===== src/rtl/stereo_ram_pkg.sv =====
// Shared types for the stereo RAM pixel path: pixel word, fetch FSM states.
// Default RAM word-address width used by the fetch engine.
package stereo_ram_pkg;

    localparam int ADDR_W_DEF = 26;

    typedef struct packed {
        logic [7:0] red;
        logic [7:0] green;
        logic [7:0] blue;
    } rgb_t;

    typedef enum logic [1:0] {
        IDLE,
        REQ,
        WAIT,
        DRAIN
    } fetch_state_t;

endpackage


===== src/rtl/pixel_fifo.sv =====
// Synchronous pixel FIFO with occupancy count and flush.
// DEPTH must be a power of two, at least 2.
module pixel_fifo
    import stereo_ram_pkg::*;
#(
    parameter int DEPTH = 8
) (
    input  logic                   clk,
    input  logic                   rst_n,
    input  logic                   flush,
    input  logic                   push,
    input  rgb_t                   din,
    input  logic                   pop,
    output rgb_t                   dout,
    output logic [$clog2(DEPTH):0] count
);

    localparam int AW = $clog2(DEPTH);
    localparam logic [AW:0] FULL = (AW + 1)'(DEPTH);

    rgb_t          mem_q [DEPTH];
    logic [AW-1:0] wr_q, wr_d;
    logic [AW-1:0] rd_q, rd_d;
    logic [AW:0]   cnt_q, cnt_d;
    logic          do_push;
    logic          do_pop;

    assign do_pop  = pop && (cnt_q != '0);
    assign do_push = push && ((cnt_q != FULL) || do_pop);

    always_comb begin
        wr_d  = wr_q;
        rd_d  = rd_q;
        cnt_d = cnt_q;
        if (flush) begin
            wr_d  = '0;
            rd_d  = '0;
            cnt_d = '0;
        end else begin
            if (do_push) wr_d = wr_q + 1'b1;
            if (do_pop)  rd_d = rd_q + 1'b1;
            cnt_d = cnt_q + {{AW{1'b0}}, do_push} - {{AW{1'b0}}, do_pop};
        end
    end

    always_ff @(posedge clk or negedge rst_n) begin
        if (!rst_n) begin
            wr_q  <= '0;
            rd_q  <= '0;
            cnt_q <= '0;
        end else begin
            wr_q  <= wr_d;
            rd_q  <= rd_d;
            cnt_q <= cnt_d;
        end
    end

    always_ff @(posedge clk) begin
        if (do_push && !flush) mem_q[wr_q] <= din;
    end

    assign dout  = mem_q[rd_q];
    assign count = cnt_q;

endmodule


===== src/rtl/pixel_fetch.sv =====
// Frame pixel fetch engine: one-outstanding RAM reads into a pixel FIFO.
// Optional read timeout with sticky err: define PIXEL_FETCH_TIMEOUT_EN.
module pixel_fetch
    import stereo_ram_pkg::*;
#(
    parameter int ADDR_W       = ADDR_W_DEF,
    parameter int FRAME_PIXELS = 307200,
    parameter int FIFO_DEPTH   = 8
) (
    input  logic              pixclk,
    input  logic              reset,
    input  logic              start,
    input  logic [ADDR_W-1:0] base_addr,
    output logic              re_ram,
    output logic [ADDR_W-1:0] addr,
    input  logic              data_ready,
    input  logic [7:0]        red_in,
    input  logic [7:0]        green_in,
    input  logic [7:0]        blue_in,
    output logic [23:0]       pix_rgb,
    output logic              pix_valid,
    input  logic              pix_ready,
    output logic              busy,
    output logic              frame_done,
    output logic              err
);

    localparam int IW = $clog2(FRAME_PIXELS + 1);
    localparam int CW = $clog2(FIFO_DEPTH) + 1;
    localparam logic [IW-1:0] LAST  = IW'(FRAME_PIXELS - 1);
    localparam logic [CW-1:0] DEPTH = CW'(FIFO_DEPTH);
    localparam logic [CW-1:0] ONE   = CW'(1);

    fetch_state_t      state_q, state_d;
    logic [ADDR_W-1:0] base_q, base_d;
    logic [IW-1:0]     idx_q, idx_d;
    logic              re_q, re_d;
    logic [ADDR_W-1:0] addr_q, addr_d;
    logic              busy_q, busy_d;
    logic              done_q, done_d;
    logic              push, pop, flush;
    logic [CW-1:0]     count;
    rgb_t              head;
    rgb_t              din;
`ifdef PIXEL_FETCH_TIMEOUT_EN
    logic              err_q, err_d;
    logic [7:0]        tmo_q, tmo_d;
`endif

    assign din       = '{red: red_in, green: green_in, blue: blue_in};
    assign pix_valid = (count != '0);
    assign pop       = pix_valid && pix_ready;

    always_comb begin
        state_d = state_q;
        base_d  = base_q;
        idx_d   = idx_q;
        re_d    = re_q;
        addr_d  = addr_q;
        busy_d  = busy_q;
        done_d  = 1'b0;
        push    = 1'b0;
        flush   = 1'b0;
`ifdef PIXEL_FETCH_TIMEOUT_EN
        err_d   = err_q;
        tmo_d   = tmo_q;
`endif
        unique case (state_q)
            IDLE: if (start) begin
                // Buffer is always empty here, so the first read issues at once.
                base_d  = base_addr;
                idx_d   = '0;
                busy_d  = 1'b1;
                re_d    = 1'b1;
                addr_d  = base_addr;
                state_d = WAIT;
`ifdef PIXEL_FETCH_TIMEOUT_EN
                err_d   = 1'b0;
                tmo_d   = '0;
`endif
            end
            REQ: if (count < DEPTH) begin
                re_d    = 1'b1;
                addr_d  = base_q + ADDR_W'(idx_q);
                state_d = WAIT;
`ifdef PIXEL_FETCH_TIMEOUT_EN
                tmo_d   = '0;
`endif
            end
            WAIT: if (data_ready) begin
                push    = 1'b1;
                re_d    = 1'b0;
                idx_d   = idx_q + 1'b1;
                state_d = (idx_q == LAST) ? DRAIN : REQ;
            end
`ifdef PIXEL_FETCH_TIMEOUT_EN
            else if (tmo_q == 8'd254) begin
                re_d    = 1'b0;
                err_d   = 1'b1;
                flush   = 1'b1;
                busy_d  = 1'b0;
                state_d = IDLE;
            end else begin
                tmo_d   = tmo_q + 8'd1;
            end
`endif
            DRAIN: if (pop && count == ONE) begin
                done_d  = 1'b1;
                busy_d  = 1'b0;
                state_d = IDLE;
            end
            default: state_d = IDLE;
        endcase
    end

    always_ff @(posedge pixclk or negedge reset) begin
        if (!reset) begin
            state_q <= IDLE;
            base_q  <= '0;
            idx_q   <= '0;
            re_q    <= 1'b0;
            addr_q  <= '0;
            busy_q  <= 1'b0;
            done_q  <= 1'b0;
`ifdef PIXEL_FETCH_TIMEOUT_EN
            err_q   <= 1'b0;
            tmo_q   <= '0;
`endif
        end else begin
            state_q <= state_d;
            base_q  <= base_d;
            idx_q   <= idx_d;
            re_q    <= re_d;
            addr_q  <= addr_d;
            busy_q  <= busy_d;
            done_q  <= done_d;
`ifdef PIXEL_FETCH_TIMEOUT_EN
            err_q   <= err_d;
            tmo_q   <= tmo_d;
`endif
        end
    end

    pixel_fifo #(
        .DEPTH (FIFO_DEPTH)
    ) u_fifo (
        .clk   (pixclk),
        .rst_n (reset),
        .flush (flush),
        .push  (push),
        .din   (din),
        .pop   (pop),
        .dout  (head),
        .count (count)
    );

    assign re_ram     = re_q;
    assign addr       = addr_q;
    assign pix_rgb    = head;
    assign busy       = busy_q;
    assign frame_done = done_q;
`ifdef PIXEL_FETCH_TIMEOUT_EN
    assign err        = err_q;
`else
    assign err        = 1'b0;
`endif

endmodule


===== config.mk =====
export PLATFORM = ihp-sg13g2
export DESIGN_NAME = pixel_fetch
export DESIGN_NICKNAME = d
export VERILOG_FILES = /design/src/rtl/stereo_ram_pkg.sv /design/src/rtl/pixel_fifo.sv /design/src/rtl/pixel_fetch.sv
export SDC_FILE = /design/constraint.sdc
export NUM_CORES = 1
export LEC_CHECK = 0
export BUFFER_PORTS_ARGS = -buffer_cell sg13g2_buf_2
export CORE_MARGIN = 18
export CORE_UTILIZATION = 54
export CTS_BUF_LIST = sg13g2_buf_16
export CTS_CLUSTER_SIZE = 8
export DETAILED_ROUTE_END_ITERATION = 6
export PLACE_DENSITY = 0.89
export SETUP_SLACK_MARGIN = 0.15
export SYNTH_ARGS = -nofsm -noshare
export SYNTH_HDL_FRONTEND = slang
export SYNTH_SLANG_ARGS = --single-unit

===== constraint.sdc =====
create_clock -name pixclk -period 1.55 [get_ports pixclk]
set_input_delay 0.2325 -clock pixclk [delete_from_list [all_inputs] [get_ports pixclk]]
set_output_delay 0.2325 -clock pixclk [all_outputs]
set_load 0.02 [all_outputs]

===== ihp-sg13g2_excerpts/config.mk =====
# Excerpt of ihp-sg13g2/config.mk
# The design's config.mk overrides what is set with ?=.
export DONT_USE_CELLS += \
sg13g2_lgcp_1 \
sg13g2_sighold \
sg13g2_slgcp_1 \
sg13g2_dfrbp_2
export IO_PLACER_V ?= Metal2
export IO_PLACER_H ?= Metal3
export MIN_ROUTING_LAYER    ?= Metal2
export MAX_ROUTING_LAYER    ?= Metal5

===== ihp-sg13g2_excerpts/tech.lef =====
# Excerpt of ihp-sg13g2/lef/sg13g2_tech.lef
LAYER Metal1
  TYPE ROUTING ;
  DIRECTION HORIZONTAL ;
  PITCH 0.42 ;
  WIDTH 0.16 ;
END Metal1
LAYER Metal2
  TYPE ROUTING ;
  DIRECTION VERTICAL ;
  PITCH 0.48 ;
  WIDTH 0.20 ;
END Metal2
LAYER Metal3
  TYPE ROUTING ;
  DIRECTION HORIZONTAL ;
  PITCH 0.42 ;
  WIDTH 0.20 ;
END Metal3
LAYER Metal4
  TYPE ROUTING ;
  DIRECTION VERTICAL ;
  PITCH 0.48 ;
  WIDTH 0.20 ;
END Metal4
LAYER Metal5
  TYPE ROUTING ;
  DIRECTION HORIZONTAL ;
  PITCH 0.42 ;
  WIDTH 0.20 ;
END Metal5
# Excerpt of ihp-sg13g2/lef/sg13g2_stdcell.lef
SITE CoreSite
  CLASS CORE ;
  SIZE 0.48 BY 3.78 ;
END CoreSite

===== ihp-sg13g2_excerpts/setRC.tcl =====
# Excerpt of ihp-sg13g2/setRC.tcl
# Resistance in kohm and capacitance in pF, per um of wire. Final timing uses extracted values instead.
set_layer_rc -layer Metal2 -resistance 2.53519E-03 -capacitance 1.69121E-04
set_layer_rc -layer Metal3 -resistance 1.54329E-03 -capacitance 1.82832E-04
set_layer_rc -layer Metal4 -resistance 6.31424E-04 -capacitance 1.66454E-04
set_layer_rc -layer Metal5 -resistance 6.84051E-04 -capacitance 8.57431E-05
set_wire_rc -signal -resistance 2.07259E-03 -capacitance 1.73072E-04
set_wire_rc -clock -resistance 2.48603E-03 -capacitance 1.44812E-04

===== ihp-sg13g2_excerpts/cells.lib =====
/* Parts of the Liberty data used for synthesis and timing (excerpt, values as in the source).
   Cells: for some kinds of gate, the type with the most instances after synthesis (run 1). Some
   cells of the worst setup path after layout (run 1) are included. Some of that path's arcs have
   their delay table, with only the index points near the path's slews and loads. Where several
   tables fit an arc's edges, the slowest sets its delay; tables that set no delay on this path are
   left out. Further tables are examples, with their first few index points only. Other cells,
   attributes and tables are omitted. */
/* ihp-sg13g2/lib/sg13g2_stdcell_typ_1p20V_25C.lib */
library (sg13g2_stdcell_typ_1p20V_25C) {
  delay_model : table_lookup;
  capacitive_load_unit (1,pf);
  leakage_power_unit : "1pW";
  time_unit : "1ns";
  voltage_unit : "1V";
  nom_temperature : 25;
  nom_voltage : 1.2;
  operating_conditions (sg13g2_stdcell_typ_1p20V_25C) {
    process : 1;
    temperature : 25;
    voltage : 1.2;
  }
  power_lut_template (POWER_7x7ds1) {
    variable_1 : input_transition_time;
    variable_2 : total_output_net_capacitance;
  }
  lu_table_template (TIMING_DELAY_7x7ds1) {
    variable_1 : input_net_transition;
    variable_2 : total_output_net_capacitance;
  }
  power_lut_template (passive_POWER_7x1ds1) {
    variable_1 : input_transition_time;
  }
  cell (sg13g2_a21o_1) {
    area : 12.7008;
    pin (X) {
      direction : "output";
      function : "((A1*A2)+B1)";
      max_capacitance : 0.3;
      timing () {
        related_pin : "B1";
        timing_sense : positive_unate;
        timing_type : combinational;
        when : "(A1 * !A2)";
        cell_fall (TIMING_DELAY_7x7ds1) {
          index_1 ("0.0186, 0.0966, 0.174");
          index_2 ("0.001, 0.0234, 0.039");
          values ( \
            "0.0901402, 0.154753, 0.190701", \
            "0.12255, 0.187535, 0.223801", \
            "0.146158, 0.212662, 0.249121" \
          );
        }
      }
    }
    pin (A1) {
      direction : "input";
      capacitance : 0.00271758;
    }
    pin (A2) {
      direction : "input";
      capacitance : 0.00280734;
    }
    pin (B1) {
      direction : "input";
      capacitance : 0.00263163;
    }
  }
  cell (sg13g2_buf_1) {
    area : 7.2576;
    cell_leakage_power : 110.317;
    pin (X) {
      direction : "output";
      function : "A";
      max_capacitance : 0.3;
      timing () {
        related_pin : "A";
        timing_sense : positive_unate;
        timing_type : combinational;
        cell_rise (TIMING_DELAY_7x7ds1) {
          index_1 ("0.0186, 0.0966, 0.174");
          index_2 ("0.001, 0.0234, 0.039");
          values ( \
            "0.0497009, 0.115315, 0.158891", \
            "0.0829743, 0.149228, 0.192875", \
            "0.103788, 0.170779, 0.214343" \
          );
        }
      }
    }
    pin (A) {
      direction : "input";
      capacitance : 0.00226339;
    }
  }
  cell (sg13g2_buf_2) {
    area : 9.072;
    pin (X) {
      direction : "output";
      function : "A";
      max_capacitance : 0.6;
      timing () {
        related_pin : "A";
        timing_sense : positive_unate;
        timing_type : combinational;
        cell_rise (TIMING_DELAY_7x7ds1) {
          index_1 ("0.0186, 0.0966, 0.174");
          index_2 ("0.001, 0.0468");
          values ( \
            "0.0560683, 0.126202", \
            "0.0935084, 0.164723", \
            "0.117733, 0.190429" \
          );
        }
      }
    }
    pin (A) {
      direction : "input";
      capacitance : 0.00261926;
    }
  }
  cell (sg13g2_dfrbpq_1) {
    area : 48.9888;
    cell_leakage_power : 510.516;
    pin (Q) {
      direction : "output";
      function : "IQ";
      max_capacitance : 0.3;
    }
    pin (CLK) {
      direction : "input";
      capacitance : 0.00276968;
      internal_power () {
        rise_power (passive_POWER_7x1ds1) {
          index_1 ("0.0186, 0.0966");
          values ( \
            "0.0110468, 0.0106605" \
          );
        }
      }
    }
    pin (D) {
      direction : "input";
      capacitance : 0.00141962;
    }
    pin (RESET_B) {
      direction : "input";
      capacitance : 0.00508666;
    }
    ff (IQ,IQN) {
      clear : "RESET_B'";
      clocked_on : "CLK";
      next_state : "D";
    }
  }
  cell (sg13g2_dfrbpq_2) {
    area : 50.8032;
    pin (Q) {
      direction : "output";
      function : "IQ";
      max_capacitance : 0.6;
      timing () {
        related_pin : "CLK";
        timing_sense : non_unate;
        timing_type : rising_edge;
        cell_rise (TIMING_DELAY_7x7ds1) {
          index_1 ("0.0186, 0.0966");
          index_2 ("0.001, 0.0468");
          values ( \
            "0.167479, 0.239245", \
            "0.205028, 0.276785" \
          );
        }
      }
    }
    pin (CLK) {
      direction : "input";
      capacitance : 0.00277906;
    }
    pin (D) {
      direction : "input";
      capacitance : 0.00142328;
    }
    pin (RESET_B) {
      direction : "input";
      capacitance : 0.00513072;
    }
    ff (IQ,IQN) {
      clear : "RESET_B'";
      clocked_on : "CLK";
      next_state : "D";
    }
  }
  cell (sg13g2_mux2_1) {
    area : 18.144;
    cell_leakage_power : 246.339;
    pin (X) {
      direction : "output";
      function : "(!S*A0)+(S*A1)";
      max_capacitance : 0.3;
      internal_power () {
        related_pin : "S";
        rise_power (POWER_7x7ds1) {
          index_1 ("0.0186, 0.0966, 0.174");
          index_2 ("0.001, 0.0234");
          values ( \
            "0.00907677, 0.00945737", \
            "0.00898543, 0.00934673", \
            "0.00895423, 0.00924473" \
          );
        }
      }
    }
    pin (A0) {
      direction : "input";
      capacitance : 0.00278055;
    }
    pin (A1) {
      direction : "input";
      capacitance : 0.00288461;
    }
    pin (S) {
      direction : "input";
      capacitance : 0.00505031;
    }
  }
  cell (sg13g2_xor2_1) {
    area : 14.5152;
    pin (X) {
      direction : "output";
      function : "(A^B)";
      max_capacitance : 0.3;
      timing () {
        related_pin : "A";
        timing_sense : positive_unate;
        timing_type : combinational;
        when : "!B";
        cell_rise (TIMING_DELAY_7x7ds1) {
          index_1 ("0.0186, 0.0966, 0.174");
          index_2 ("0.001, 0.0234");
          values ( \
            "0.0718354, 0.20564", \
            "0.108702, 0.241829", \
            "0.133612, 0.266107" \
          );
        }
      }
    }
    pin (A) {
      direction : "input";
      capacitance : 0.00574527;
    }
    pin (B) {
      direction : "input";
      capacitance : 0.00513561;
    }
  }
}

# After elaboration in Yosys (flattened, before gate mapping)
# Memory sizes are Yosys's and may differ from the RTL's.
# Cells that the tools add are included.
# W data, S select, Z words.
[op_classes]
addsub = 6
n_lt_le_gt_ge = 1
n_eq_ne = 10
n_mux = 24
reduce_logical = 17
[op_table]
columns = ["operator", "count"]
rows = [
  ["$mux W26", 2],
  ["$pmux W26 S2", 1],
  ["$mux W19", 2],
  ["$pmux W19 S2", 1],
  ["$add A26 B19 Y26", 1],
  ["$add A19 B1 Y19 const B", 1],
  ["$eq A19 B19 Y1 const B", 1],
  ["$mux W1", 10],
  ["$mux W2", 5],
  ["$reduce_and A3 Y1", 3],
  ["$ne A2 B2 Y1 const B", 4],
  ["$pmux W2 S4", 1],
  ["$reduce_and A4 Y1", 2],
  ["$add A3 B1 Y3 const B", 2],
  ["$reduce_bool A2 Y1", 3],
  ["$add A4 B1 Y4", 1],
  ["$eq A2 B2 Y1 const B", 2],
  ["$eq A4 B1 Y1 const B", 1],
  ["$logic_and A1 B1 Y1", 4],
  ["$lt A4 B4 Y1 const B", 1],
  ["$ne A4 B4 Y1 const B", 1],
  ["$reduce_bool A4 Y1", 1],
  ["$sub A4 B1 Y4", 1],
  ["$pmux W1 S3", 1],
  ["other kinds (6)", 6],
]
[word_totals]
reg_bits = 86
mem_bits_rw = 192
output_inout_bits = 55
n_memories = 1
[memory_table]
columns = ["name", "words", "word_bits", "rd", "rd_ports_with_merged_regs", "write_ports", "line", "source"]
rows = [
  ["u_fifo.mem_q", 8, 24, 1, 0, 1, "pixel_fifo.sv:21", "rgb_t mem_q [DEPTH];"],
]

# Logic depth before layout (Yosys ltp)
# Gate-level depths: netlist (run 1).
[logic_depth]
depth_word = 7
mapped_depth = 11

# Modules after synthesis
# A second synthesis (run 1) with hierarchy kept.
[unflattened]
hier_cells = 1139
area_unflattened_um2 = 25907.4
[by_module_without_submodules]
columns = ["mod", "n_inst", "cells_per_inst", "area_per_inst_um2", "seq_area_each_um2"]
rows = [
  ["pixel_fifo", 1, 608, 17302.1, 9895.7],
  ["pixel_fetch", 1, 531, 8605.3, 3723.1],
]

# Worst setup path before layout (run 1)
# Ideal clock, no wire load.
[synth_path]
path_kind = "register -> register"
startpoint = "reg idx_q[0]"
endpoint = "reg addr_q[23], in the netlist addr[23]"
setup_time_ps = 134
t_arrival_ps = 1484
t_required_ps = 1416
path_slack_ps = -68
stages_incl_launch_ff = 12
cell_sequence = "dfrbpq_1 > buf_16 > a21oi_2 > a22oi_1 > o21ai_1 > a21o_2 > buf_8 > a21oi_2 > a221oi_1 > a21oi_2 > and4_1 > nor4_2"
[synth_between]
elab_chain_cells = 3
[synth_lines]
columns = ["item", "line", "source"]
rows = [
  ["start: declaration", "pixel_fetch.sv:36", "logic [IW-1:0] idx_q, idx_d;"],
  ["start signal: assignment", "pixel_fetch.sv:132", "idx_q <= idx_d;"],
  ["$add A26 B19 Y26", "pixel_fetch.sv:84", "addr_d = base_q + ADDR_W'(idx_q);"],
  ["$mux W26", "pixel_fetch.sv:82", "REQ: if (count < DEPTH) begin"],
  ["$pmux W26 S2", "pixel_fetch.sv:68", "unique case (state_q)"],
  ["end signal: assignment", "pixel_fetch.sv:134", "addr_q <= addr_d;"],
  ["end: declaration", "pixel_fetch.sv:38", "logic [ADDR_W-1:0] addr_q, addr_d;"],
]
# Every way passes these cells. The select of a mux whose other input is x is not followed.
# A chain may end at the register's enable or synchronous reset.

# Worst setup path after layout (run 1)
[layout_path]
startpoint = "reg idx_q[5]"
endpoint = "reg addr_q[5], in the netlist addr[5]"
# The elaborated chain is that of the path after synthesis.

# Use of the excerpt's cells after synthesis (run 1)
[synth_cells_by_type]
columns = ["cell", "count", "area_um2"]
rows = [
  ["dfrbpq_1", 278, 13618.9],
  ["mux2_1", 237, 4300.1],
  ["buf_1", 72, 522.5],
  ["xor2_1", 24, 348.4],
  ["buf_2", 23, 208.7],
  ["a21o_1", 15, 190.5],
  ["types not in the excerpt (33)", 462, 5968.8],
  ["total", 1111, 25157.9],
]

# Worst setup path after layout (run 1), arc by arc
# Loads are pin plus wire capacitance. Wire resistance can move a delay away from a plain table lookup.
[layout_path_start]
path_kind = "register -> register"
launch_clock_arrival_ns = 0.2577
[layout_path_arcs]
columns = ["cell", "arc", "edges", "wire_delay_in_ns", "input_transition_ns", "fanout", "load_cap_pF", "arc_delay_ns"]
rows = [
  ["dfrbpq_2", "CLK->Q", "rise->rise", 0.0000, 0.0229, 3, 0.0171, 0.1948],
  ["xor2_1", "A->X", "rise->rise", 0.0001, 0.0475, 3, 0.0096, 0.1368],
  ["buf_1", "A->X", "rise->rise", 0.0001, 0.1044, 1, 0.0083, 0.1067],
  ["buf_1", "A->X", "rise->rise", 0.0001, 0.0449, 1, 0.0059, 0.0752],
  ["buf_1", "A->X", "rise->rise", 0.0001, 0.0338, 1, 0.0055, 0.0693],
  ["buf_1", "A->X", "rise->rise", 0.0001, 0.0320, 1, 0.0051, 0.0675],
  ["buf_2", "A->X", "rise->rise", 0.0001, 0.0306, 1, 0.0075, 0.0717],
  ["buf_2", "A->X", "rise->rise", 0.0001, 0.0272, 1, 0.0046, 0.0657],
  ["buf_2", "A->X", "rise->rise", 0.0000, 0.0219, 1, 0.0080, 0.0683],
  ["buf_2", "A->X", "rise->rise", 0.0001, 0.0278, 1, 0.0084, 0.0717],
  ["buf_2", "A->X", "rise->rise", 0.0002, 0.0287, 1, 0.0067, 0.0697],
  ["buf_2", "A->X", "rise->rise", 0.0001, 0.0258, 1, 0.0061, 0.0673],
  ["buf_2", "A->X", "rise->rise", 0.0001, 0.0245, 1, 0.0056, 0.0660],
  ["buf_2", "A->X", "rise->rise", 0.0001, 0.0236, 1, 0.0060, 0.0662],
  ["buf_2", "A->X", "rise->rise", 0.0001, 0.0244, 1, 0.0041, 0.0636],
  ["buf_2", "A->X", "rise->rise", 0.0000, 0.0210, 1, 0.0060, 0.0649],
  ["xnor2_1", "B->Y", "rise->rise", 0.0000, 0.0242, 1, 0.0077, 0.0903],
  ["a21oi_2", "A2->Y", "rise->fall", 0.0001, 0.0908, 1, 0.0076, 0.0818],
  ["a21o_1", "B1->X", "fall->fall", 0.0001, 0.0512, 1, 0.0025, 0.1080],
]
[layout_capture]
t_arrival_ns = 1.8650
t_required_ns = 1.6965
path_slack_ns = -0.1685

==> metrics.md, run 1 <==
| Metric | Value |
|---|---|
| Data required time of the critical path | `1.70 ns` |
| Most frequent cells in the layout | `dfrbpq_1 (257), mux2_1 (230), tiehi (192), buf_1 (174), buf_2 (130)` |
| Grt total ovfl | `0` |
| Critical path endpoint category | `flop` |
| Hold Path Class | `in2reg` |
| Area growth from synthesis to layout | `29.6%` |
| Finished Layout Cells | `1625` |
| Netlist cell types | `39` |
| Routed wire length per instance | `34.4 um` |
| Core box area | `45600 um^2` |
| Num Clock Sinks | `278` |
| Violations in the final reports | `negative setup slack` |
| Final Hold Fails | `0` |
| Actual slew at the worst max-slew pin | `0.258 ns` |
| Post-CTS Hold Buffers | `0` |
| Max_cap viols | `0` |
| Vias | `10700` |
| Antenna viol nets, final | `0` |
| Cell taking the most area after synthesis | `dfrbpq_1` |
| DP Cell Count | `1482` |
| Row count | `56` |
| Crit Path Category | `reg2reg` |
| Outcome | `complete, but fails checks` |
| Gate count of the mapped netlist | `1111` |
| Clock tree buffer depth | `3` |
| Leading cell type in the layout, fill and taps excluded | `dfrbpq_1` |
| H-tree levels | `3` |
| Largest net degree at the start of global routing | `9` |
| Initial antenna violation count | `0` |
| F_max | `582 MHz` |
| Clock slew at reported path FFs | `0.03 ns` |
| Mapped cell area | `25200 um^2` |
| Drt first pass iters | `5` |
| Synth Warn # | `1` |
| Proportion of netlist area held by the largest area contributor | `54.1%` |
| Die area | `63400 um^2` |
| Area after DPL | `28400 um^2` |
| Finished Cell Area | `32600 um^2` |
| Total power | `34600 uW` |
| Lkg Pwr | `1.14 uW` |
| Period utilisation layout | `111%` |
| GRT Util Overall | `11.0%` |
| DP Worst Slack | `-0.135 ns` |
| Clk_skew | `0.00522 ns` |
| WL final | `55900 um` |
| Ant diodes | `0` |
| Final setup margin | `-0.169 ns` |
| WHS | `0.144 ns` |
| Taps Inserted | `0` |
| Dominant synthesized flop cell | `dfrbpq_1` |
| Synth top area cells | `dfrbpq_1 (54%), mux2_1 (17%), mux4_1 (7.3%)` |
| CTS tree | `done` |
| I/O Buffers | `108` |
| Flops & latches, synth | `278` |
| DRT iter0 DRCs | `869` |
| Syn avg cell area | `22.6 um^2` |
| Slew Limit Headroom | `89.7%` |
| First-pass GRT wire length | `80700 um` |
| Setup violators final | `21` |
| Register area share after synthesis | `54.1%` |
| Worst Path Max Fanout | `3` |
| Final Max Tran Viols | `0` |
| Power per Cell Area | `1060 nW/um^2` |
| Max-fanout violation count | `0` |
| RSZ-0062 raised after global routing | `true` |
| Gpl congestion | `0.488` |
| Post-layout minimum cycle time | `1.72 ns` |
| Vias in the first global route | `10500` |
| DR vias/cell | `6.55` |
| I/O pins | `110` |
| Share of cells above drive strength 1 | `20.5%` |
| Nets | `1676` |
| DP Wirelength | `34300 um` |
| Clk Latency, worst-skew pair | `0.26 ns` |
| VDD IR-drop max | `15.4 mV` |
| Initial core utilization | `55.1%` |
| Worst EP arrival | `1.86 ns` |
| Critical path startpoint category | `flop` |
| Die X | `252 um` |
| DRC | `0` |
| Chip height | `252 um` |
| Number of CTS-inserted buffers | `44` |
| CTS root buf | `buf_16` |
power by group:
| part | switching (uW) | total, uW | internal [uW] |
|---|---|---|---|
| logic | 4810 | 11900 | 7130 |
| clock network | 2250 | 6850 | 4600 |
| registers | 1550 | 15800 | 14200 |
metrics by stage:
stage,util (%),TNS [ns]
2_1_floorplan,-,-0.123
3_3_place_gp,62.2,-0.333
3_5_place_dp,62.2,-1.23
4_1_cts,70.2,-0.0405
5_1_grt,71.5,-4.40
6_report,71.5,-2.10
layout make-up:
cell class | count | area, um^2
clock inverters | 1 | 7.26
tie cells | 193 | 1400
fillers | 1683 | 13000
clock buffers | 49 | 2220
flip-flops and latches | 278 | 13700
repair buffers | 389 | 4760
inverters | 35 | 191
multi-input cells | 680 | 10400
Yosys cell counts (6+ instances only):
master    count
nor3_1       20
nor2_1       44
buf_1        72
and2_1       10
nand4_1       8
a21oi_1      27
inv_1        35
mux4_1       48
nand3_1      23
buf_8         6
xor2_1       24
mux2_1      237
nand2b_1     11
a22oi_1      16
and4_1        7
buf_2        23
nor2b_1      12
o21ai_1      45
nand2_1      51
xnor2_1      40
a21o_1       15
buf_4        13
dfrbpq_1    278
or2_1         6
a221oi_1     15
routing by layer:
layer,part of all wire [%],vias up,global-route usage [%],wire length (um)
Metal1,-,5037,-,-
Metal4,7.3,10,0.644,4090
Metal3,37,549,15.1,20900
Metal2,55,5055,29.8,30800
Metal5,0.23,-,0,128
state kept, by name (all words and copies together) (netlist names), 2 cells and up:
register,flops
u_fifo.count,4
base_q,26
u_fifo.wr_q,3
u_fifo.rd_q,3
idx_q,19
u_fifo.mem_q,192
state_q,2
addr,26
logic make-up after synthesis:
family          Yosys count  synth area share (%)
mux                     285                  24.4
flops                   278                  54.1
simple gates            207                  7.28
buf+inv                 151                  5.21
compound gates          124                  5.26
xor+xnor                 64                  3.69
other cells               2                0.0577
path summary, 6_finish.rpt:
check                                   start    endpoint  slack [ns]  depth (start not counted)
min in group asynchronous               reset  base_q[21]        0.34                          2
worst max register to register       idx_q[5]     addr[5]       -0.17                         18
worst max-delay path                 idx_q[5]     addr[5]       -0.17                         18
worst min register to register       addr[24]    addr[24]        0.28                          2
max in group asynchronous               reset   base_q[3]        0.81                          3
worst min-delay path            base_addr[20]  base_q[20]        0.14                          3
critical path, cell delays in order (launching register included):
cell	delay, ns
dfrbpq_2	0.19
xor2_1	0.14
buf_1	0.11
buf_1	0.08
buf_1	0.07
buf_1	0.07
buf_2	0.07
buf_2	0.07
buf_2	0.07
buf_2	0.07
buf_2	0.07
buf_2	0.07
buf_2	0.07
buf_2	0.07
buf_2	0.06
buf_2	0.06
xnor2_1	0.09
a21oi_2	0.08
a21o_1	0.11
timing repair:
action,4_1_cts,5_1_grt
endpoints found under the setup margin,178,219
pin swaps,57,33
gates cloned,0,0
resized for setup,106,63
setup buffers,64,29
(Power assumes the default switching activity.)
==> inputs of run 2 (changes only) <==
Settings changed: SKIP_LAST_GASP from default to 1.
==> run 2 against run 1 <==
The run still ends with negative setup slack unresolved. Final cell count shrank 0.25%. Global-route usage shrank 0.40 points. Setup slack gained 0.0096 ns. Count of clock-buffer cells in the layout is the same. First-iteration DRC count shrank 13%. Via count shrank 2.9%. Routed wire length shrank 5.0%.
==> metrics.md, run 2 (synthesis gave the netlist of run 1 again) <==
| Metric | Value |
|---|---|
| Critical path endpoint category | `flop (unchanged)` |
| Chip height | `252 um (unchanged)` |
| Actual slew at the worst max-slew pin | `0.260 ns (was 0.258 ns)` |
| Final Hold Fails | `0 (unchanged)` |
| RSZ-0062 raised after global routing | `true (unchanged)` |
| Leading cell type in the layout, fill and taps excluded | `dfrbpq_1 (unchanged)` |
| Slew Limit Headroom | `89.6% (was 89.7%)` |
| Most frequent cells in the layout | `dfrbpq_1 (259), mux2_1 (229), tiehi (192), buf_1 (185), buf_2 (125) (was dfrbpq_1 (257), mux2_1 (230), tiehi (192), buf_1 (174), buf_2 (130))` |
| Max-fanout violation count | `0 (unchanged)` |
| Critical path startpoint category | `flop (unchanged)` |
| Clock slew at reported path FFs | `0.03 ns (about the same)` |
| I/O Buffers | `108 (unchanged)` |
| Final setup margin | `-0.159 ns (was -0.169 ns)` |
| Most flops, register | `u_fifo.mem_q (unchanged)` |
| DRC | `0 (unchanged)` |
| Core box area | `45600 um^2 (unchanged)` |
| Clock share of power | `20.2% (was 19.8%)` |
| H-tree levels | `3 (unchanged)` |
| Num Clock Sinks | `278 (unchanged)` |
| Die X | `252 um (unchanged)` |
| Routed wire length per instance | `32.7 um (was 34.4 um)` |
| Max reg flops | `192 (unchanged)` |
| GRT Util Overall | `10.6% (was 11.0%)` |
| Finished Cell Area | `32300 um^2 (was 32600 um^2)` |
| CTS root buf | `buf_16 (unchanged)` |
| Crit Path Category | `reg2reg (unchanged)` |
| Crit-path max cell delay | `0.19 ns (about the same)` |
| Number of CTS-inserted buffers | `44 (unchanged)` |
| Multi-input gate area | `10400 um^2 (about the same)` |
| Lkg Pwr | `1.15 uW (was 1.14 uW)` |
| Sw Ratio | `24.7% (was 24.9%)` |
| Buf/Inv on CP | `14 (unchanged)` |
| Nets | `1672 (was 1676)` |
| Clock tree buffer depth | `3 (unchanged)` |
| Antenna viol nets, final | `0 (unchanged)` |
| Power per Cell Area | `1050 nW/um^2 (was 1060 nW/um^2)` |
| Reg power frac | `46.4% (was 45.6%)` |
| Worst R2R Setup Slack | `-0.16 ns (was -0.17 ns)` |
| Max_cap viols | `0 (unchanged)` |
| Worst EP arrival | `1.86 ns (about the same)` |
| Vias | `10300 (was 10700)` |
| Ant diodes | `0 (unchanged)` |
| Taps Inserted | `0 (unchanged)` |
| Outcome | `complete, but fails checks (unchanged)` |
| CTS tree | `done (unchanged)` |
| Vias in the first global route | `10500 (about the same)` |
| Area growth from synthesis to layout | `28.5% (was 29.6%)` |
| Filler cells | `1706 (was 1683)` |
| I/O pins | `110 (unchanged)` |
| Cell breakdown of the critical path | `xor2_1 -> buf_1 -> buf_1 -> buf_1 -> buf_1 -> buf_2 -> buf_1 -> buf_1 -> buf_1 -> buf_1 -> buf_1 -> buf_1 -> buf_1 -> buf_1 -> buf_1 -> xnor2_1 -> a21oi_2 -> a21o_1 (was xor2_1 -> buf_1 -> buf_1 -> buf_1 -> buf_1 -> buf_2 -> buf_2 -> buf_2 -> buf_2 -> buf_2 -> buf_2 -> buf_2 -> buf_2 -> buf_2 -> buf_2 -> xnor2_1 -> a21oi_2 -> a21o_1)` |
| DP Wirelength | `34300 um (unchanged)` |
| F_max | `585 MHz (was 582 MHz)` |
| Gpl congestion | `0.488 (unchanged)` |
| Drt first pass iters | `5 (unchanged)` |
| Data required time of the critical path | `1.70 ns (about the same)` |
| Grt total ovfl | `0 (unchanged)` |
| Worst path slowest cell | `dfrbpq_2 (unchanged)` |
| Post-layout minimum cycle time | `1.71 ns (was 1.72 ns)` |
| Area after DPL | `28400 um^2 (unchanged)` |
| Period utilisation layout | `110% (was 111%)` |
| Initial antenna violation count | `0 (unchanged)` |
| Post-CTS Hold Buffers | `0 (unchanged)` |
| Clk Latency, worst-skew pair | `0.26 ns (about the same)` |
| DR vias/cell | `6.38 (was 6.55)` |
| Top delay family on crit path | `buffers and inverters (unchanged)` |
| Initial core utilization | `55.1% (unchanged)` |
| DRT iter0 DRCs | `758 (was 869)` |
| Final Max Tran Viols | `0 (unchanged)` |
| Row count | `56 (unchanged)` |
| Worst Path Max Fanout | `3 (unchanged)` |
| Design internal power | `25500 uW (was 25900 uW)` |
| Hold Path Class | `in2reg (unchanged)` |
| Violations in the final reports | `negative setup slack (unchanged)` |
| Reg area | `13700 um^2 (about the same)` |
| CP most frequent cell | `buf_1 (was buf_2)` |
| Clk_skew | `0.00708 ns (was 0.00522 ns)` |
| WL final | `53100 um (was 55900 um)` |
| DP Worst Slack | `-0.135 ns (unchanged)` |
| Gate power share | `33.4% (was 34.5%)` |
| First-pass GRT wire length | `78600 um (was 80700 um)` |
| NetSw | `8350 uW (was 8620 uW)` |
| Largest net degree at the start of global routing | `9 (unchanged)` |
| Share of cells above drive strength 1 | `19.4% (was 20.5%)` |
| Die area | `63400 um^2 (unchanged)` |
| VDD IR-drop max | `19.3 mV (was 15.4 mV)` |
| Setup violators final | `19 (was 21)` |
==> run 2: cell types whose count changed in the layout (fill, tap and decap cells not counted), moves of 2 or more <==
| cell | previous run | this run |
|---|---|---|
| buf_8 | 45 | 38 |
| dfrbpq_1 | 257 | 259 |
| nor2_1 | 39 | 41 |
| buf_2 | 130 | 125 |
| buf_16 | 71 | 68 |
| nor2_2 | 6 | 4 |
| buf_1 | 174 | 185 |
| dfrbpq_2 | 21 | 19 |
==> run 2: worst register-to-register path: stages, from the launching register on <==
cell and delay [ns]:
dfrbpq_2 0.19, xor2_1 0.15, buf_1 0.10, buf_1 0.06, buf_1 0.06, buf_1 0.07, buf_2 0.07, buf_1 0.07
buf_1 0.07, buf_1 0.07, buf_1 0.07, buf_1 0.07, buf_1 0.07, buf_1 0.07, buf_1 0.06, buf_1 0.07
xnor2_1 0.09, a21oi_2 0.08, a21o_1 0.11
==> run 2: final timing paths <==
kind	startpoint	endpoint	depth (start not counted)
setup / recovery	idx_q[5]	addr[5]	18
hold / removal	base_addr[20]	base_q[20]	3
setup reg to reg	idx_q[5]	addr[5]	18
hold reg to reg	addr[24]	addr[24]	2
max in group asynchronous	reset	idx_q[4]	3
min in group asynchronous	reset	base_q[21]	2
==> run 2: final cells by class <==
type                            instances  area share, %
Multi-Input combinational cell        680           32.1
Timing Repair Buffer                  385           13.9
Tie cell                              193           4.33
Inverter                               35          0.589
Sequential cell                       278           42.2
Clock inverter                          1         0.0224
Clock buffer                           49           6.87
==> run 2: timing repair <==
action                     in CTS  in global routing
pin swaps                      55                 35
resized for setup              90                 45
setup buffers                  64                 25
setup endpoints to repair     178                194
==> run 2: metal layers <==
metal   wire length, um  GRT usage, %
Metal2            29100          27.9
Metal3            21200          15.3
Metal4             2770         0.480
Metal5               32             0
==> run 2: power by group through the flow <==
stage               Clock, uW  Combinational [uW]  Sequential, uW
floorplan                   0                6690           15200
global placement            0                8910           15400
detailed placement          0                9150           15600
CTS                      6810               10700           15600
global route             7110               12000           15900
finish                   6840               11300           15700
==> run 2: stage by stage <==
stage	total power (uW)	setup TNS (ns)	instances	hold WS [ns]	utilization, %
3_5_place_dp	24800	-1.23	1482	0.280	62.2
3_3_place_gp	24300	-0.333	1481	0.273	62.2
4_1_cts	33100	-0.0405	1596	0.111	69.8
6_report	33900	-1.50	1621	0.147	70.9
2_1_floorplan	21900	-0.123	1302	0.273	-
5_1_grt	35100	-3.82	1621	0.119	70.9
==> inputs of run 3 (changes only) <==
Settings changed: ABC_AREA from default to 1, CORE_UTILIZATION 54 to 64, PLACE_DENSITY 0.89 to 0.95.
Clock period 1.55 ns to 2 ns, I/O delays scaled along.
==> run 3 against run 2 <==
The flow still finishes with violations (negative setup slack). Sequential cell count stayed put. Clock skew is 0.0084 ns higher. Synthesized cell count is 38% higher. Final cell count is 29% higher. Sequential share of layout area is 2.0 points higher. Count of clock-buffer cells in the layout stayed put. Sequential power is 24% lower. Largest power group unchanged.
==> metrics.md, run 3 <==
| Metric | Value |
|---|---|
| Max reg flops | `192 (unchanged)` |
| Ant diodes | `0 (unchanged)` |
| Max_cap viols | `0 (unchanged)` |
| Mapped cell area | `24400 um^2 (was 25200 um^2)` |
| Worst EP arrival | `2.82 ns (was 1.86 ns)` |
| DRC | `0 (unchanged)` |
| Final Max Tran Viols | `0 (unchanged)` |
| I/O pins | `110 (unchanged)` |
| Metal2 WL | `32800 um (was 29100 um)` |
| Area growth from synthesis to layout | `26.6% (was 28.5%)` |
| Grt total ovfl | `0 (unchanged)` |
| F_max | `370 MHz (was 585 MHz)` |
| Most flops, register | `u_fifo.mem_q (unchanged)` |
| Max-fanout violation count | `0 (unchanged)` |
| First-pass GRT wire length | `104000 um (was 78600 um)` |
| Register area share after synthesis | `55.9% (was 54.1%)` |
| Antenna viol nets, final | `0 (unchanged)` |
| DRT iter0 DRCs | `2424 (was 758)` |
| Initial antenna violation count | `0 (unchanged)` |
| Hold Path Class | `in2reg (unchanged)` |
| Post-layout minimum cycle time | `2.70 ns (was 1.71 ns)` |
| Setup violators final | `29 (was 19)` |
| DP Wirelength | `36500 um (was 34300 um)` |
| Die X | `231 um (was 252 um)` |
| Worst path slowest cell | `dfrbpq_2 (unchanged)` |
| Share of cells above drive strength 1 | `15.3% (was 19.4%)` |
| Cell breakdown of the critical path | `buf_1 -> nand2_2 -> nor2_2 -> nand3_1 -> nor2b_1 -> buf_1 -> buf_1 -> buf_1 -> buf_2 -> buf_2 -> buf_1 -> buf_1 -> buf_1 -> buf_1 -> buf_1 -> buf_2 -> nand3_1 -> nor2_2 -> nand3_1 -> nor2_2 -> nand3_1 -> a21oi_2 (was xor2_1 -> buf_1 -> buf_1 -> buf_1 -> buf_1 -> buf_2 -> buf_1 -> buf_1 -> buf_1 -> buf_1 -> buf_1 -> buf_1 -> buf_1 -> buf_1 -> buf_1 -> xnor2_1 -> a21oi_2 -> a21o_1)` |
| Initial core utilization | `64.9% (was 55.1%)` |
| Setup TNS | `-11.41 ns (was -1.50 ns)` |
| H-tree levels | `3 (unchanged)` |
| Slew Limit Headroom | `80.4% (was 89.6%)` |
| Netlist cell types | `33 (was 39)` |
| Routed wire length per instance | `38.0 um (was 32.7 um)` |
| DR vias/cell | `7.46 (was 6.38)` |
| Top Layer Used | `Metal5 (unchanged)` |
| Crit Path Category | `reg2reg (unchanged)` |
| Period utilisation layout | `135% (was 110%)` |
| Top cells by count, synth | `o21ai_1 (299), nand2_1 (288), dfrbpq_1 (278) (was dfrbpq_1 (278), mux2_1 (237), buf_1 (72))` |
| Nets | `2136 (was 1672)` |
| CTS tree | `done (unchanged)` |
| Violations in the final reports | `negative setup slack (unchanged)` |
| GRT Util Overall | `16.7% (was 10.6%)` |
| Actual slew at the worst max-slew pin | `0.491 ns (was 0.260 ns)` |
| Filler cells | `1102 (was 1706)` |
| Outcome | `complete, but fails checks (unchanged)` |
| Vias | `15500 (was 10300)` |
| Final Hold Fails | `0 (unchanged)` |
| Proportion of netlist area held by the largest area contributor | `55.9% (was 54.1%)` |
| Die area | `53400 um^2 (was 63400 um^2)` |
| Post-CTS Hold Buffers | `0 (unchanged)` |
| Synth top area cells | `dfrbpq_1 (56%), o21ai_1 (11%), nand2_1 (8.6%) (was dfrbpq_1 (54%), mux2_1 (17%), mux4_1 (7.3%))` |
| Worst Path Max Fanout | `3 (unchanged)` |
| Taps Inserted | `0 (unchanged)` |
| Number of CTS-inserted buffers | `44 (unchanged)` |
| Syn avg cell area | `15.9 um^2 (was 22.6 um^2)` |
| Critical path endpoint category | `flop (unchanged)` |
| Gpl congestion | `0.499 (was 0.488)` |
| Largest net degree at the start of global routing | `9 (unchanged)` |
| Critical path startpoint category | `flop (unchanged)` |
| Leading cell type in the layout, fill and taps excluded | `o21ai_1 (was dfrbpq_1)` |
| Vias in the first global route | `13800 (was 10500)` |
| Dominant synthesized flop cell | `dfrbpq_1 (unchanged)` |
| Metal3 wire len | `27900 um (was 21200 um)` |
| Clock slew at reported path FFs | `0.03 ns (about the same)` |
| Crit-path max cell delay | `0.20 ns (was 0.19 ns)` |
| Flops & latches, synth | `278 (unchanged)` |
| Cell taking the most area after synthesis | `dfrbpq_1 (unchanged)` |
| Drt first pass iters | `7 (was 5)` |
| Most frequent cells in the layout | `o21ai_1 (299), nand2_1 (285), dfrbpq_1 (271), buf_1 (240), tiehi (192) (was dfrbpq_1 (259), mux2_1 (229), tiehi (192), buf_1 (185), buf_2 (125))` |
| WL final | `79200 um (was 53100 um)` |
| DR WL Metal4 | `17900 um (was 2770 um)` |
| I/O Buffers | `108 (unchanged)` |
| VDD IR-drop max | `14.4 mV (was 19.3 mV)` |
| RSZ-0062 raised after global routing | `true (unchanged)` |
| Core Util, Final | `82.1% (was 70.9%)` |
| Synth Warn # | `1 (unchanged)` |
| Lkg Pwr | `0.718 uW (was 1.15 uW)` |
| Core box area | `37600 um^2 (was 45600 um^2)` |
| Chip height | `231 um (was 252 um)` |
| Clk Latency, worst-skew pair | `0.27 ns (was 0.26 ns)` |
| Gate count of the mapped netlist | `1529 (was 1111)` |
| Row count | `51 (was 56)` |
| Data required time of the critical path | `2.12 ns (was 1.70 ns)` |
| Top-count cell post-synth | `o21ai_1 (was dfrbpq_1)` |
| Clock tree buffer depth | `3 (unchanged)` |
| Clk_skew | `0.0154 ns (was 0.00708 ns)` |
| Final setup margin | `-0.702 ns (was -0.159 ns)` |
| Num Clock Sinks | `278 (unchanged)` |
| CTS root buf | `buf_16 (unchanged)` |
| Power per Cell Area | `809 nW/um^2 (was 1050 nW/um^2)` |
| CP most frequent cell | `buf_1 (unchanged)` |
[run 3: stage by stage]
stage	hold WS [ns]	total power (uW)	cells	cell area, um^2	setup slack (ns)
floorplan	0.266	15500	1720	25800	0.260
global placement	0.275	17300	1890	27200	0.111
CTS	0.202	23500	2047	30300	-0.0471
global route	0.189	25600	2085	30900	-0.749
finish	0.235	25000	2085	30900	-0.702
detailed placement	0.279	17700	1890	27200	-0.0124
[run 3: final timing paths]
path	startpoint	slack, ns	end	cells past startpoint
setup / recovery	idx_q[1]	-0.70	state_q[1]	22
hold / removal	base_addr[6]	0.23	base_q[6]	3
setup reg to reg	idx_q[1]	-0.70	state_q[1]	22
hold reg to reg	u_fifo.mem_q[0][21]	0.29	u_fifo.mem_q[0][21]	2
max in group asynchronous	reset	0.99	idx_q[14]	4
min in group asynchronous	reset	0.31	addr[13]	1
[run 3: where the power goes]
group | total, uW | internal (uW) | switching, uW
Sequential | 12000 | 10800 | 1200
Combinational | 7510 | 2510 | 5000
Clock | 5420 | 3570 | 1850
Total | 25000 | 16900 | 8060
[run 3: repair_timing]
action                                  in CTS  in global routing
endpoints found under the setup margin      44                159
pin swaps                                   20                 28
cloned                                       0                  0
resized for setup                           30                 82
setup buffers                              107                 38
[run 3: logic make-up after synthesis]
group,after synthesis,share of synthesized area [%]
compound gates,431,17.2
xor+xnor,32,1.91
buf+inv,250,6.55
flops,278,55.9
mux,13,0.968
other cells,2,0.0596
simple gates,523,17.4
[run 3: routing by layer]
metal | up-vias | track usage, %
Metal1 | 6197 | -
Metal2 | 7087 | 43.3
Metal3 | 2125 | 21.2
Metal4 | 138 | 5.52
Metal5 | - | 0
[run 3: layout make-up]
cell class | instances | area, um^2 | share of cell area, %
flip-flops and latches | 278 | 13600 | 44.2
multi-input cells | 999 | 9300 | 30.1
repair buffers | 411 | 3410 | 11.1
clock buffers | 49 | 2220 | 7.20
tie cells | 193 | 1400 | 4.54
inverters | 154 | 876 | 2.84
clock inverters | 1 | 7.26 | 0.0235
[run 3: critical path, delay by kind of cell, from the launching register on]
kind | cells | cell delay [ns]
AO/OA/AOI/OAI | 1 | 0.15
buffers and inverters | 12 | 0.97
flip-flops | 1 | 0.20
AND/OR/NAND/NOR | 9 | 1.21
